$ cat config.mk
export PLATFORM = asap7
export DESIGN_NAME = ssd_scan_driver_flat
export DESIGN_NICKNAME = d
export VERILOG_FILES = /design/src/rtl/ssd_scan_driver_if.sv /design/src/rtl/ssd_scan_driver.sv /design/src/flat_wrapper.sv
export SDC_FILE = /design/constraint.sdc
export NUM_CORES = 1
export LEC_CHECK = 0
export ABC_AREA = 1
export BUFFER_PORTS_ARGS = -buffer_cell BUFx2_ASAP7_75t_R
export CAP_MARGIN = 10
export CELL_PAD_IN_SITES_DETAIL_PLACEMENT = 1
export CELL_PAD_IN_SITES_GLOBAL_PLACEMENT = 1
export CORE_MARGIN = 1
export CORE_UTILIZATION = 43
export CORNER = TC
export CTS_CLUSTER_SIZE = 20
export DETAILED_ROUTE_END_ITERATION = 16
export GPL_TIMING_DRIVEN = 0
export HOLD_SLACK_MARGIN = 10.0
export PLACE_DENSITY = 0.79
export REMOVE_ABC_BUFFERS = 1
export SYNTH_ARGS = -nofsm -noshare
export SYNTH_HDL_FRONTEND = slang
export SYNTH_SLANG_ARGS = --single-unit
$ cat constraint.sdc
# times in ps, capacitances in fF
create_clock -name ClkPort -period 320 [get_ports ClkPort]
set_input_delay 48 -clock ClkPort [delete_from_list [all_inputs] [get_ports ClkPort]]
set_output_delay 48 -clock ClkPort [all_outputs]
set_load 10 [all_outputs]
$ cat src/rtl/ssd_scan_driver_if.sv
// ssd_scan_driver_if
//   Bundles the display-data inputs and the pin-side outputs of ssd_scan_driver.
//   Signals:
//     DigitData  4*NUM_DIGITS  nibble i = DigitData[4i+3:4i]
//     DigitEn    NUM_DIGITS    1 = digit i lit
//     DpEn       NUM_DIGITS    1 = decimal point of digit i lit
//     BlinkMask  NUM_DIGITS    1 = digit i blinks
//     An         NUM_DIGITS    anodes, active-low
//     Cathodes   7             {Ca..Cg}, active-low
//     Dp         1             decimal point cathode, active-low
//     FrameDone  1             one-cycle pulse after each completed frame
//   Transfer semantics: there is no valid/ready pair. The data inputs are level
//   signals that the driver samples only on the end-of-frame edge; FrameDone
//   tells the producer that a sample has just been taken, so it may update
//   freely at any time and the change is shown from the next frame on.
//   Modports: master = producer/observer (core logic), slave = the driver.
interface ssd_scan_driver_if #(
  parameter int NUM_DIGITS = 8
);
  logic [4*NUM_DIGITS-1:0] DigitData;
  logic [NUM_DIGITS-1:0]   DigitEn;
  logic [NUM_DIGITS-1:0]   DpEn;
  logic [NUM_DIGITS-1:0]   BlinkMask;
  logic [NUM_DIGITS-1:0]   An;
  logic [6:0]              Cathodes;
  logic                    Dp;
  logic                    FrameDone;

  modport master (
    output DigitData, DigitEn, DpEn, BlinkMask,
    input  An, Cathodes, Dp, FrameDone
  );

  modport slave (
    input  DigitData, DigitEn, DpEn, BlinkMask,
    output An, Cathodes, Dp, FrameDone
  );
endinterface

$ cat src/rtl/ssd_scan_driver.sv
// ssd_scan_driver
//   Time-multiplexed seven-segment scan driver. Each digit owns a slot of
//   SCAN_DIV clocks; the first BLANK_CYCLES of every slot keep all anodes off
//   to avoid ghosting. Display data is captured into shadow registers only at
//   the end of a frame so a frame is never torn. Blink phase toggles every
//   BLINK_FRAMES frames.
//   Ports:
//     ClkPort  in  system clock, rising edge
//     Reset_n  in  asynchronous active-low reset
//     bus      slave modport of ssd_scan_driver_if (data in, pins out)
module ssd_scan_driver #(
  parameter int NUM_DIGITS   = 8,
  parameter int SCAN_DIV     = 65536,
  parameter int BLANK_CYCLES = 1024,
  parameter int BLINK_FRAMES = 64
) (
  input  logic                ClkPort,
  input  logic                Reset_n,
  ssd_scan_driver_if.slave    bus
);

  localparam int CNT_W = $clog2(SCAN_DIV);
  localparam int IDX_W = (NUM_DIGITS > 1) ? $clog2(NUM_DIGITS) : 1;
  localparam int FRM_W = (BLINK_FRAMES > 1) ? $clog2(BLINK_FRAMES) : 1;

  localparam logic [CNT_W-1:0] CNT_MAX   = CNT_W'(SCAN_DIV - 1);
  localparam logic [CNT_W-1:0] CNT_BLANK = CNT_W'(BLANK_CYCLES);
  localparam logic [IDX_W-1:0] IDX_MAX   = IDX_W'(NUM_DIGITS - 1);
  localparam logic [FRM_W-1:0] FRM_MAX   = FRM_W'(BLINK_FRAMES - 1);

  // Scan position and frame/blink bookkeeping
  logic [CNT_W-1:0]        r_cnt;
  logic [IDX_W-1:0]        r_idx;
  logic [FRM_W-1:0]        r_frm;
  logic                    r_phase;

  // Shadow copies of the inputs, refreshed once per frame
  logic [4*NUM_DIGITS-1:0] r_sh_data;
  logic [NUM_DIGITS-1:0]   r_sh_en;
  logic [NUM_DIGITS-1:0]   r_sh_dp;
  logic [NUM_DIGITS-1:0]   r_sh_blink;

  // Registered pin drivers
  logic [NUM_DIGITS-1:0]   r_an;
  logic [6:0]              r_cath;
  logic                    r_dp;
  logic                    r_frame_done;

  logic                    w_slot_end;
  logic                    w_frame_end;
  logic                    w_blank;
  logic                    w_visible;
  logic [3:0]              w_nibble;
  logic [NUM_DIGITS-1:0]   w_an_sel;

  // Active-low segment patterns {a,b,c,d,e,f,g} for hex 0..F
  function automatic logic [6:0] glyph(input logic [3:0] n);
    case (n)
      4'h0: glyph = 7'b0000001;
      4'h1: glyph = 7'b1001111;
      4'h2: glyph = 7'b0010010;
      4'h3: glyph = 7'b0000110;
      4'h4: glyph = 7'b1001100;
      4'h5: glyph = 7'b0100100;
      4'h6: glyph = 7'b0100000;
      4'h7: glyph = 7'b0001111;
      4'h8: glyph = 7'b0000000;
      4'h9: glyph = 7'b0000100;
      4'hA: glyph = 7'b0001000;
      4'hB: glyph = 7'b1100000;
      4'hC: glyph = 7'b0110001;
      4'hD: glyph = 7'b1000010;
      4'hE: glyph = 7'b0110000;
      default: glyph = 7'b0111000;
    endcase
  endfunction

  assign w_slot_end  = (r_cnt == CNT_MAX);
  assign w_frame_end = w_slot_end && (r_idx == IDX_MAX);
  assign w_blank     = (r_cnt < CNT_BLANK);
  assign w_nibble    = r_sh_data[{r_idx, 2'b00} +: 4];
  // A blinking digit is hidden during the "off" half of the blink period.
  assign w_visible   = r_sh_en[r_idx] && !(r_sh_blink[r_idx] && r_phase);
  assign w_an_sel    = ~({{(NUM_DIGITS-1){1'b0}}, 1'b1} << r_idx);

  // Scan counters, shadow capture and blink phase
  always_ff @(posedge ClkPort or negedge Reset_n) begin
    if (!Reset_n) begin
      r_cnt      <= '0;
      r_idx      <= '0;
      r_frm      <= '0;
      r_phase    <= 1'b0;
      r_sh_data  <= '0;
      r_sh_en    <= '0;
      r_sh_dp    <= '0;
      r_sh_blink <= '0;
    end else begin
      r_cnt <= w_slot_end ? '0 : r_cnt + 1'b1;
      if (w_slot_end) begin
        r_idx <= (r_idx == IDX_MAX) ? '0 : r_idx + 1'b1;
      end
      if (w_frame_end) begin
        r_sh_data  <= bus.DigitData;
        r_sh_en    <= bus.DigitEn;
        r_sh_dp    <= bus.DpEn;
        r_sh_blink <= bus.BlinkMask;
        if (r_frm == FRM_MAX) begin
          r_frm   <= '0;
          r_phase <= ~r_phase;
        end else begin
          r_frm <= r_frm + 1'b1;
        end
      end
    end
  end

  // Output stage: everything is computed from the current scan state and
  // shadow registers, then registered, so pins change one clock later.
  always_ff @(posedge ClkPort or negedge Reset_n) begin
    if (!Reset_n) begin
      r_an         <= '1;
      r_cath       <= 7'h7F;
      r_dp         <= 1'b1;
      r_frame_done <= 1'b0;
    end else begin
      r_frame_done <= w_frame_end;
      if (w_blank) begin
        r_an   <= '1;
        r_cath <= 7'h7F;
        r_dp   <= 1'b1;
      end else begin
        r_an   <= w_an_sel;
        r_cath <= w_visible ? glyph(w_nibble) : 7'h7F;
        r_dp   <= ~(r_sh_dp[r_idx] && w_visible);
      end
    end
  end

  assign bus.An        = r_an;
  assign bus.Cathodes  = r_cath;
  assign bus.Dp        = r_dp;
  assign bus.FrameDone = r_frame_done;

endmodule

$ cat src/flat_wrapper.sv
// flat-port wrapper written by rule: the top's interface ports become plain ports
module ssd_scan_driver_flat 
#(
  parameter int NUM_DIGITS   = 8,
  parameter int SCAN_DIV     = 65536,
  parameter int BLANK_CYCLES = 1024,
  parameter int BLINK_FRAMES = 64
)
  (ClkPort, Reset_n, bus_DigitData, bus_DigitEn, bus_DpEn, bus_BlinkMask, bus_An, bus_Cathodes, bus_Dp, bus_FrameDone);
  ssd_scan_driver_if #(.NUM_DIGITS(NUM_DIGITS)) bus_i ();
  input  logic ClkPort;
  input  logic Reset_n;
  input wire logic [$bits(bus_i.DigitData)-1:0] bus_DigitData;
  input wire logic [$bits(bus_i.DigitEn)-1:0] bus_DigitEn;
  input wire logic [$bits(bus_i.DpEn)-1:0] bus_DpEn;
  input wire logic [$bits(bus_i.BlinkMask)-1:0] bus_BlinkMask;
  output wire logic [$bits(bus_i.An)-1:0] bus_An;
  output wire logic [$bits(bus_i.Cathodes)-1:0] bus_Cathodes;
  output wire logic [$bits(bus_i.Dp)-1:0] bus_Dp;
  output wire logic [$bits(bus_i.FrameDone)-1:0] bus_FrameDone;
  assign bus_i.DigitData = bus_DigitData;
  assign bus_i.DigitEn = bus_DigitEn;
  assign bus_i.DpEn = bus_DpEn;
  assign bus_i.BlinkMask = bus_BlinkMask;
  assign bus_An = bus_i.An;
  assign bus_Cathodes = bus_i.Cathodes;
  assign bus_Dp = bus_i.Dp;
  assign bus_FrameDone = bus_i.FrameDone;
  ssd_scan_driver #(.NUM_DIGITS(NUM_DIGITS), .SCAN_DIV(SCAN_DIV), .BLANK_CYCLES(BLANK_CYCLES), .BLINK_FRAMES(BLINK_FRAMES)) u_core (.ClkPort(ClkPort), .Reset_n(Reset_n), .bus(bus_i));
endmodule
==> metrics, run 1 <==
CTS root buf=BUFx4; worst hold path startpoint=bus_DigitEn[2]; gr usage total=0.08060; count of cell types in the netlist=26; P_leak=between 80 and 90 nW; die width=15.09 microns; Worst Setup End Kind=flop; clock tree buffer depth=2; WL/cell=roughly 1.7 microns; area delta synth->final=31.91%; Synth Warn #=1; CP max FO=10; final cycle utilization of the critical path=0.9694; vias=between 5k and 6k; Slowest-stage cell, CP=DFFASRHQNx1; pins over their slew limit=0; Worst EP arrival=between 300 and 400 ps; register area share after synthesis=0.5092; CP required=between 300 and 400 ps; HP Class=in -> reg; Syn Area/Cell=~0.15 sq um; fin crit period=a little over 300 ps; first-pass GRT wire length=approximately 2400 microns; leading cell types in the layout, fill and taps excluded=BUFx2, NOR2x1, DFFASRHQNx1, TIEHIx1, AO21x1; M3 wire length=~810 microns; boundary pin count=75; commonest non-fill, non-tap cell in the layout=BUFx2; Slew @ Worst Pin=130.4 ps; P per Cell Area=around 4700 mW/mm^2; M4 Wirelength=83 microns; non-filler instance count after layout=867; drt first pass iters=3; worst r2r path cells=11; CP startpoint=u_core.r_idx[0]; share of layout cells above drive strength 1=0.3528; Post-Syn Area=about 74 sq um; die footprint=~230 sq um; DPL Wire Length=1000 microns; FF-to-FF setup slack=about 9.8 ps; worst path cell trace=BUFx6f, BUFx3, BUFx12f, NOR2x1, OAI21x1, AOI21x1, NOR2x2, BUFx3, NOR3x1, AOI21x1, NAND2x1; CTS tree=built; PortBufs=74; initial core utilization=0.4370; Hold Path Stages=3; Fin. Hold Viols=0; total length of routed wires=roughly 1500 microns; clock slew at reported path FFs=approximately 28 ps; Starting DRT DRC Count=50; CTS H-Tree Depth=3; hold endpoint=u_core.r_sh_en[2]; gr ovfl total=0; slowest stage delay, CP=between 60 and 70 ps; largest net degree at the start of global routing=38; final setup violation count=0; outcome=finished clean; Antenna diodes=0; worst clock skew=just under 5 ps; FP Rows=48; Gate Count Post-Synth=~490; M2 WL=566 microns; Worst slew margin=0.5925; r2r endpoint=u_core.bus.Cathodes[3]; Routability Congestion=approximately 0.54; Die H=roughly 15 microns; vias in the first global route=about 5.0k; DRC=0; Synth Register Bits=99; worst hold slack=14.95 ps; VDD IR max=2.520 mV; DR vias/cell=5.839; clock sink count=99; Placeable Area=between 150 and 200 sq um; # nets final=825; ANT nets after route=0; CTS buffer count=9; max cap viols=0; Max Freq=roughly 3200 MHz; clock latency on the worst-skew pair=67 ps; Startpoint Class=flop; placed insts=740; Reg-to-Reg Start=u_core.r_idx[0]; Setup CP Type=reg -> reg
## worst max-delay path, delay by kind of cell, from the launching register on
family / cells / cell delay, ps
and+or+nand+nor: 4 / 79
AOI/OAI and AO/OA: 3 / 46
DFF: 1 / 65
buffers and inverters: 4 / 100
## layer usage
layer,global-route usage,share of wire
M7,0,0
M6,0,0
M4,0.02210,0.055
M5,0.02790,0.037
M3,0.1704,0.53
M2,0.1723,0.37
## area by class of cell
| cell class | count | area [sq um] |
|---|---|---|
| inverters | 58 | 2.668 |
| tie cells | 99 | 4.330 |
| well taps | 96 | 2.799 |
| multi-input cells | 309 | 31.84 |
| repair buffers | 191 | 16.56 |
| flip-flops and latches | 99 | 37.53 |
| clock buffers | 11 | 1.166 |
| clock inverters | 4 | 0.3208 |
| fillers | 1194 | 71.44 |
## metrics by stage
step	area [sq um]	setup WS (ps)	setup TNS, ps	power, mW	util
after floorplan	75.71	-224.7	-14581	0.2326	-
after global placement	83.91	-288.6	-19322	0.2524	0.4975
after detailed placement	85.91	-208.6	-10315	0.2556	0.5093
after CTS	94.01	0.5499	0	0.4541	0.5574
after global routing	97.22	-1.879	-6.110	0.4714	0.5764
final	97.22	9.794	0	0.4544	0.5764
## timing repair
item,CTS,global route
setup buffers,20,17
pin swaps,6,13
setup endpoints to repair,75,31
hold buffers,59,14
endpoints found under the hold margin,83,14
gates cloned,1,2
gates resized for setup,10,7
## sequential cells by signal (all words and copies together) (netlist names)
signal and cells:
u_core.bus.An 8, u_core.bus.Cathodes 7, u_core.bus.Dp 1, u_core.bus.FrameDone 1
u_core.r_cnt 16, u_core.r_frm 6, u_core.r_idx 3, u_core.r_phase 1
u_core.r_sh_blink 8, u_core.r_sh_data 32, u_core.r_sh_dp 8, u_core.r_sh_en 8
## power by group
| group | total, mW | internal (mW) | switching (mW) |
|---|---|---|---|
| logic | 0.0466 | 0.0232 | 0.0234 |
| registers | 0.217 | 0.217 | 0 |
| clock network | 0.191 | 0.0700 | 0.121 |
## Yosys cell counts (all sizes together)
cell / count / area [sq um]
AND2: 11 / 0.9623
AND3: 3 / 0.2624
AO21: 60 / 5.336
AOI21: 21 / 2.449
AOI22: 9 / 1.312
BUF: 19 / 2.274
DFFASRHQN: 99 / 37.53
INV: 58 / 2.566
NAND2: 38 / 3.616
NAND3: 2 / 0.3208
NOR2: 110 / 9.973
NOR3: 2 / 0.3208
OA21: 4 / 0.4082
OA22: 4 / 0.5832
OAI21: 21 / 2.449
OAI22: 2 / 0.2916
OR3: 5 / 0.4374
TIEHI: 1 / 0.04374
XOR2: 16 / 2.566
## cells by family after synthesis
kind of cell	share of synthesized area
AO/OA/AOI/OAI	0.1741
flip-flops	0.5092
XOR/XNOR	0.03482
other	0.0005935
buffers and inverters	0.06568
AND/OR/NAND/NOR	0.2156
## how the worst max path moves through the flow
| stage | end | cells after the start |
|---|---|---|
| after floorplan | u_core.r_frm[4] | 6 |
| after global placement | u_core.r_frm[4] | 6 |
| after detailed placement | u_core.bus.Cathodes[5] | 9 |
| after CTS | u_core.r_sh_en[6] | 11 |
| after global routing | u_core.bus.Cathodes[0] | 11 |
| final | u_core.bus.Cathodes[3] | 11 |
No activity file was read; power rests on OpenSTA's default activity.
==> inputs of run 2 (changes only) <==
CELL_PAD_IN_SITES_GLOBAL_PLACEMENT = 2   (was 1)
CORE_UTILIZATION = 36   (was 43)
==> run 2 against run 1 <==
  * Critical path depth unchanged
  * Worst hold slack got worse by 0.051 ps
  * Count of clock-buffer cells in the layout increased by 1
  * Largest power group is now clock
  * Power increased by 6.3%
  * First-iteration DRC count grew 34%
  * Combinational power decreased by 1%
  * Global-route usage fell by 1.1 points
  * Critical path type unchanged
  * Largest cell class unchanged
  * Flip-flop and latch count did not move
  * Maximum frequency grew 0.77%
  * Setup slack improved by 2.4 ps
  * Die area grew 17%
  * Cell area grew 0.96%
==> metrics, run 2 (synthesis gave the netlist of run 1 again) <==
P per Cell Area=4919 mW/mm^2 (+5.2%); worst clock skew=5.298 ps (+0.4017 ps); Worst EP arrival=357 ps (-3 ps); Max Used Layer=M5; outcome=finished clean; DPL Wire Length=986.3 microns (-1.4%); die width=16.31 microns (+8.1%); Max Freq=3248 MHz (+0.77%); Worst Setup End Kind=flop; vias=5015 (-0.93%); gr usage total=0.06922 (-0.01138); biggest regs=u_core.r_sh_data: 32 flops, u_core.r_cnt: 16 flops; commonest non-fill, non-tap cell in the layout=BUFx2; leading cell types in the layout, fill and taps excluded=BUFx2, NOR2x1, DFFASRHQNx1, TIEHIx1, AO21x1; initial core utilization=0.3682 (-0.06876); Reg with most FFs=u_core.r_sh_data; boundary pin count=75 (unchanged); FP Rows=52 (+8.3%); Comb pwr share=0.096 (-0.007); M2 WL=570 microns (+0.71%); unrepaired setup endpoints after global routing=true; P_leak=83.48 nW (+1.2%); Die H=16.31 microns (+8.1%); FF/Latch Area=37.53 sq um (unchanged); first-pass GRT wire length=2386 microns (+0.51%); Clk pwr share=0.455 (+0.035); CTS buffer count=9 (unchanged); Routability Congestion=0.5256 (-3.3%); area occupied by multi-input gates=31.73 sq um (-0.37%); ANT nets after route=0 (unchanged); Largest register FFs=32 (unchanged); NetSw=0.1488 mW (+3.3%); r2r endpoint=u_core.r_sh_data[14]; clock slew at reported path FFs=30 ps (+2 ps); die footprint=266.0 sq um (+17%); largest net degree at the start of global routing=41 (+7.9%); VDD IR max=2.025 mV (-20%); clock tree buffer depth=2 (unchanged); FF-to-FF setup slack=12 ps (+2 ps); worst hold path startpoint=bus_DigitData[9]; clock sink count=99 (unchanged); # nets final=829 (+0.48%); Fin. Hold Viols=0 (unchanged); Reg-to-Reg Start=u_core.r_cnt[1]; CP max FO=26 (+16); Antenna diodes=0 (unchanged); Final Core Density=0.4904 (-0.08603); clock latency on the worst-skew pair=67 ps (about the same); fin crit period=307.8 ps (-2.366 ps); share of layout cells above drive strength 1=0.3544 (+0.001593); CTS H-Tree Depth=3 (unchanged); M3 wire length=749 microns (-7.3%); max cap viols=0 (unchanged); sw frac=0.3082 (-0.008856); M4 Wirelength=86 microns (+3.6%); placed insts=748 (+1.1%); final cycle utilization of the critical path=0.9620 (-0.007393); hold endpoint=u_core.r_sh_data[9]; area delta synth->final=33.17%; PortBufs=74 (unchanged); DRC=0 (unchanged); total length of routed wires=1475 microns (-2.6%); Worst slew margin=0.7415 (+0.1490); Startpoint Class=flop; HP Class=in -> reg; Seq pwr share=0.449 (-0.029); non-filler instance count after layout=880 (+1.5%); Post-DP Area=86.14 sq um (+0.27%); WL/cell=1.676 microns (-4.0%); gr ovfl total=0 (unchanged); CTS tree=built; drt first pass iters=4 (+1); CP required=369 ps (about the same); vias in the first global route=5153 (+2.8%); pins over their slew limit=0 (unchanged); final setup violation count=0 (unchanged); Pint=0.3340 mW (+7.6%); Slew @ Worst Pin=82.73 ps (-47.67 ps); post-route design area=98.15 sq um (+0.96%); CTS root buf=BUFx4; Hold Path Stages=3 (unchanged); CP startpoint=u_core.r_cnt[1]; number of fill cells=1348 (+13%); DR vias/cell=5.699 (-2.4%); Placeable Area=200.2 sq um (+19%); Starting DRT DRC Count=67 (+34%); Setup CP Type=reg -> reg; worst r2r path cells=11 (unchanged)
-- run 2: cell types whose count changed in the layout (fill, tap and decap cells not counted), sizes merged --
cell / delta
CKINVDC: +1
INV: -1
BUF: +5
-- run 2: final cells by class --
cell class	count	share of cell area
timing repair buffer	195	0.1711
tie	99	0.04412
clock inverter	4	0.005645
clock buffer	12	0.01530
tap	104	0.03090
multi-input combinational	309	0.3232
sequential	99	0.3824
inverter	58	0.02733
-- run 2: power groups by stage --
stage	Clock, mW	Combinational (mW)	Sequential [mW]
after CTS	0.226	0.0435	0.217
after floorplan	0	0.00780	0.225
after detailed placement	0	0.0311	0.225
after global placement	0	0.0278	0.225
after global routing	0.234	0.0495	0.217
final	0.220	0.0461	0.217
-- run 2: how the worst max path moves through the flow --
| stage | end | slack (ps) | cells past startpoint |
|---|---|---|---|
| finish | u_core.r_sh_data[14] | 12 | 11 |
| global placement | u_core.r_frm[4] | -296 | 6 |
| CTS | u_core.bus.Cathodes[5] | 0.6 | 11 |
| detailed placement | u_core.bus.Cathodes[5] | -214 | 9 |
| global route | u_core.r_sh_data[14] | -2 | 11 |
| floorplan | u_core.r_frm[4] | -225 | 6 |
-- run 2: metal layers --
metal | global-route usage | vias up
M1 | - | 2002
M2 | 0.1497 | 2781
M3 | 0.1447 | 174
M4 | 0.01601 | 58
M5 | 0.02754 | 0
M6 | 0 | 0
M7 | 0 | -
-- run 2: critical path, cell delays in order, from the launching register on --
cell	delay (ps)
DFFASRHQNx1	73
NOR2x2	19
NAND2x2	17
NOR2x2	15
NAND2x2	18
NOR2x2	15
NAND2x2	19
NOR2x2	17
BUFx6f	26
BUFx16f	26
NOR2x1	14
AO21x1	18
-- run 2: what timing repair did --
item / 4_1_cts / 5_1_grt
cloned: 0 / 1
setup endpoints to repair: 75 / 49
hold buffers: 60 / 13
pin swaps: 6 / 6
endpoints found under the hold margin: 80 / 13
gates resized for setup: 10 / 7
setup buffers: 31 / 12
-- run 2: per-stage QoR --
stage	worst slack [ps]	power [mW]	hold WS [ps]	setup TNS (ps)
2_1_floorplan	-224.7	0.2326	21.33	-14581
3_5_place_dp	-213.6	0.2559	57.01	-10116
4_1_cts	0.6098	0.4866	10.28	0
3_3_place_gp	-296.3	0.2527	55.62	-20031
6_report	12.16	0.4828	14.90	0
5_1_grt	-1.761	0.4999	10.06	-1.889
==> inputs of run 3 (changes only) <==
BUFFER_PORTS_ARGS = -buffer_cell BUFx4_ASAP7_75t_R   (was -buffer_cell BUFx2_ASAP7_75t_R)
==> run 3 against run 2 <==
  * The flow now finishes with violations (slew limit)
  * Highest routed layer unchanged
  * Largest power group unchanged
  * Final cell count is 2.6% lower
  * Setup slack worse by 1.9 ps
  * Via count is 0.98% lower
  * Largest cell class unchanged
==> metrics, run 3 (synthesis gave the netlist of run 1 again) <==
DRC=0 (unchanged); FP Rows=52 (unchanged); PortBufs=74 (unchanged); CP delay by family, top=simple AND/OR/NAND/NOR gates; slowest stage delay, CP=76 ps (+3 ps); Reg with most FFs=u_core.r_sh_data; placed insts=747 (-0.13%); Starting DRT DRC Count=78 (+16%); unrepaired setup endpoints after global routing=true; Setup CP Type=reg -> reg; share of layout cells above drive strength 1=0.3400 (-0.01441); Worst EP arrival=359 ps (+2 ps); Buf+Inv Stages, Crit Path=2 (unchanged); clock sink count=99 (unchanged); Placeable Area=200.2 sq um (unchanged); biggest regs=u_core.r_sh_data: 32 flops, u_core.r_cnt: 16 flops; ANT nets after route=0 (unchanged); worst path cell trace=NOR2x1, AND3x1, NAND2x2, NOR2x2, NAND2x2, NOR2x2, BUFx16f, BUFx4, AO21x1; worst hold slack=4.181 ps (-10.72 ps); CTS tree=built; DPL Wire Length=984.7 microns (-0.16%); first-pass GRT wire length=2399 microns (+0.54%); gr usage total=0.06964 (+0.0004205); Post-DP Area=87.70 sq um (+1.8%); power after layout=0.4828 mW (about the same); post-route design area=98.21 sq um (about the same); total length of routed wires=1463 microns (-0.81%); pins over their slew limit=33 (+33); Startpoint Class=flop; Routability Congestion=0.5295 (+0.74%); fin crit period=309.7 ps (+1.899 ps); Final Core Density=0.4907 (about the same); Worst slew margin=-0.06448 (-0.8059); gr ovfl total=0 (unchanged); Setup WS post-layout=10.26 ps (-1.899 ps); Worst Setup End Kind=flop; DR vias/cell=5.795 (+1.7%); Die H=16.31 microns (unchanged); die footprint=266.0 sq um (unchanged); clock tree buffer depth=2 (unchanged); non-filler instance count after layout=857 (-2.6%); number of fill cells=1326 (-1.6%); VDD IR max=2.148 mV (+6.1%); max cap viols=0 (unchanged); CTS H-Tree Depth=3 (unchanged); outcome=complete, but fails checks; final setup violation count=0 (unchanged); die width=16.31 microns (unchanged); CTS buffer count=9 (unchanged); CP required=369 ps (about the same); clock slew at reported path FFs=30 ps (about the same); P per Cell Area=4916 mW/mm^2 (about the same); HP Class=in -> async; Largest register FFs=32 (unchanged); largest net degree at the start of global routing=100 (+140%); setup TNS=0 ps (unchanged); # nets final=806 (-2.8%); P_leak=86.39 nW (+3.5%); clock latency on the worst-skew pair=67 ps (about the same); initial core utilization=0.3682 (unchanged); Fin. Hold Viols=0 (unchanged); CP max FO=36 (+38%); FF/Latch Area=37.53 sq um (unchanged); area delta synth->final=33.25% (about the same); boundary pin count=75 (unchanged); area occupied by multi-input gates=31.76 sq um (about the same); pre-CTS WS=-216.6 ps (-2.963 ps); vias in the first global route=5042 (-2.2%); final cycle utilization of the critical path=0.9679 (+0.005933); Slew @ Worst Pin=340.6 ps (+257.9 ps); Max Freq=3229 MHz (-0.61%); vias=4966 (-0.98%); Antenna diodes=0 (unchanged); Slowest-stage cell, CP=DFFASRHQNx1; drt first pass iters=3 (-1); CTS root buf=BUFx4; WL/cell=1.707 microns (+1.8%); failing checks=slew limit; worst clock skew=5.044 ps (-0.2534 ps); leading cell types in the layout, fill and taps excluded=DFFASRHQNx1, TIEHIx1, NOR2x1
==> run 3: changes by cell type in the layout (fill, tap and decap cells not counted), sizes merged <==
cell,previous run,this run
BUF,207,185
CKINVDC,1,0
INV,61,62
NOR2,111,110
==> run 3: path summary, 6_finish.rpt <==
path,from,to,slack [ps],cells after the start
setup / recovery,u_core.r_cnt[9],u_core.r_sh_data[16],10,9
hold / removal,Reset_n,u_core.r_cnt[7],4,1
setup reg to reg,u_core.r_cnt[9],u_core.r_sh_data[16],10,9
hold reg to reg,u_core.r_frm[2],u_core.r_frm[2],56,1
max in group asynchronous,Reset_n,u_core.bus.Cathodes[3],143,1
min in group ClkPort,bus_DigitData[22],u_core.r_sh_data[22],21,3
==> run 3: cell type report <==
| cell class | count | share of cell area |
|---|---|---|
| clock buffer | 12 | 0.01499 |
| tap | 104 | 0.03088 |
| tie | 99 | 0.04409 |
| sequential | 99 | 0.3821 |
| clock inverter | 4 | 0.003860 |
| timing repair buffer | 173 | 0.1732 |
| multi-input combinational | 308 | 0.3233 |
| inverter | 58 | 0.02746 |
==> run 3: where the power goes <==
part	internal [mW]	switching (mW)	leakage (nW)
clock	0.0918	0.128	2.32
sequential	0.217	0	15.2
combinational	0.0246	0.0217	68.9
==> run 3: metal layers <==
metal | track usage | share of wire | wire, microns
M4 | 0.01571 | 0.053 | 78
M6 | 0 | 0 | 0
M2 | 0.1508 | 0.38 | 562
M7 | 0 | 0 | 0
M3 | 0.1487 | 0.52 | 767
M5 | 0.02369 | 0.038 | 55
==> run 3: repair_timing <==
item | in CTS | in global routing
hold buffers | 56 | 0
setup buffers | 26 | 10
endpoints found under the setup margin | 75 | 44
gates resized for setup | 14 | 11
endpoints found under the hold margin | 56 | 0
gates cloned | 0 | 3
pin swaps | 10 | 8
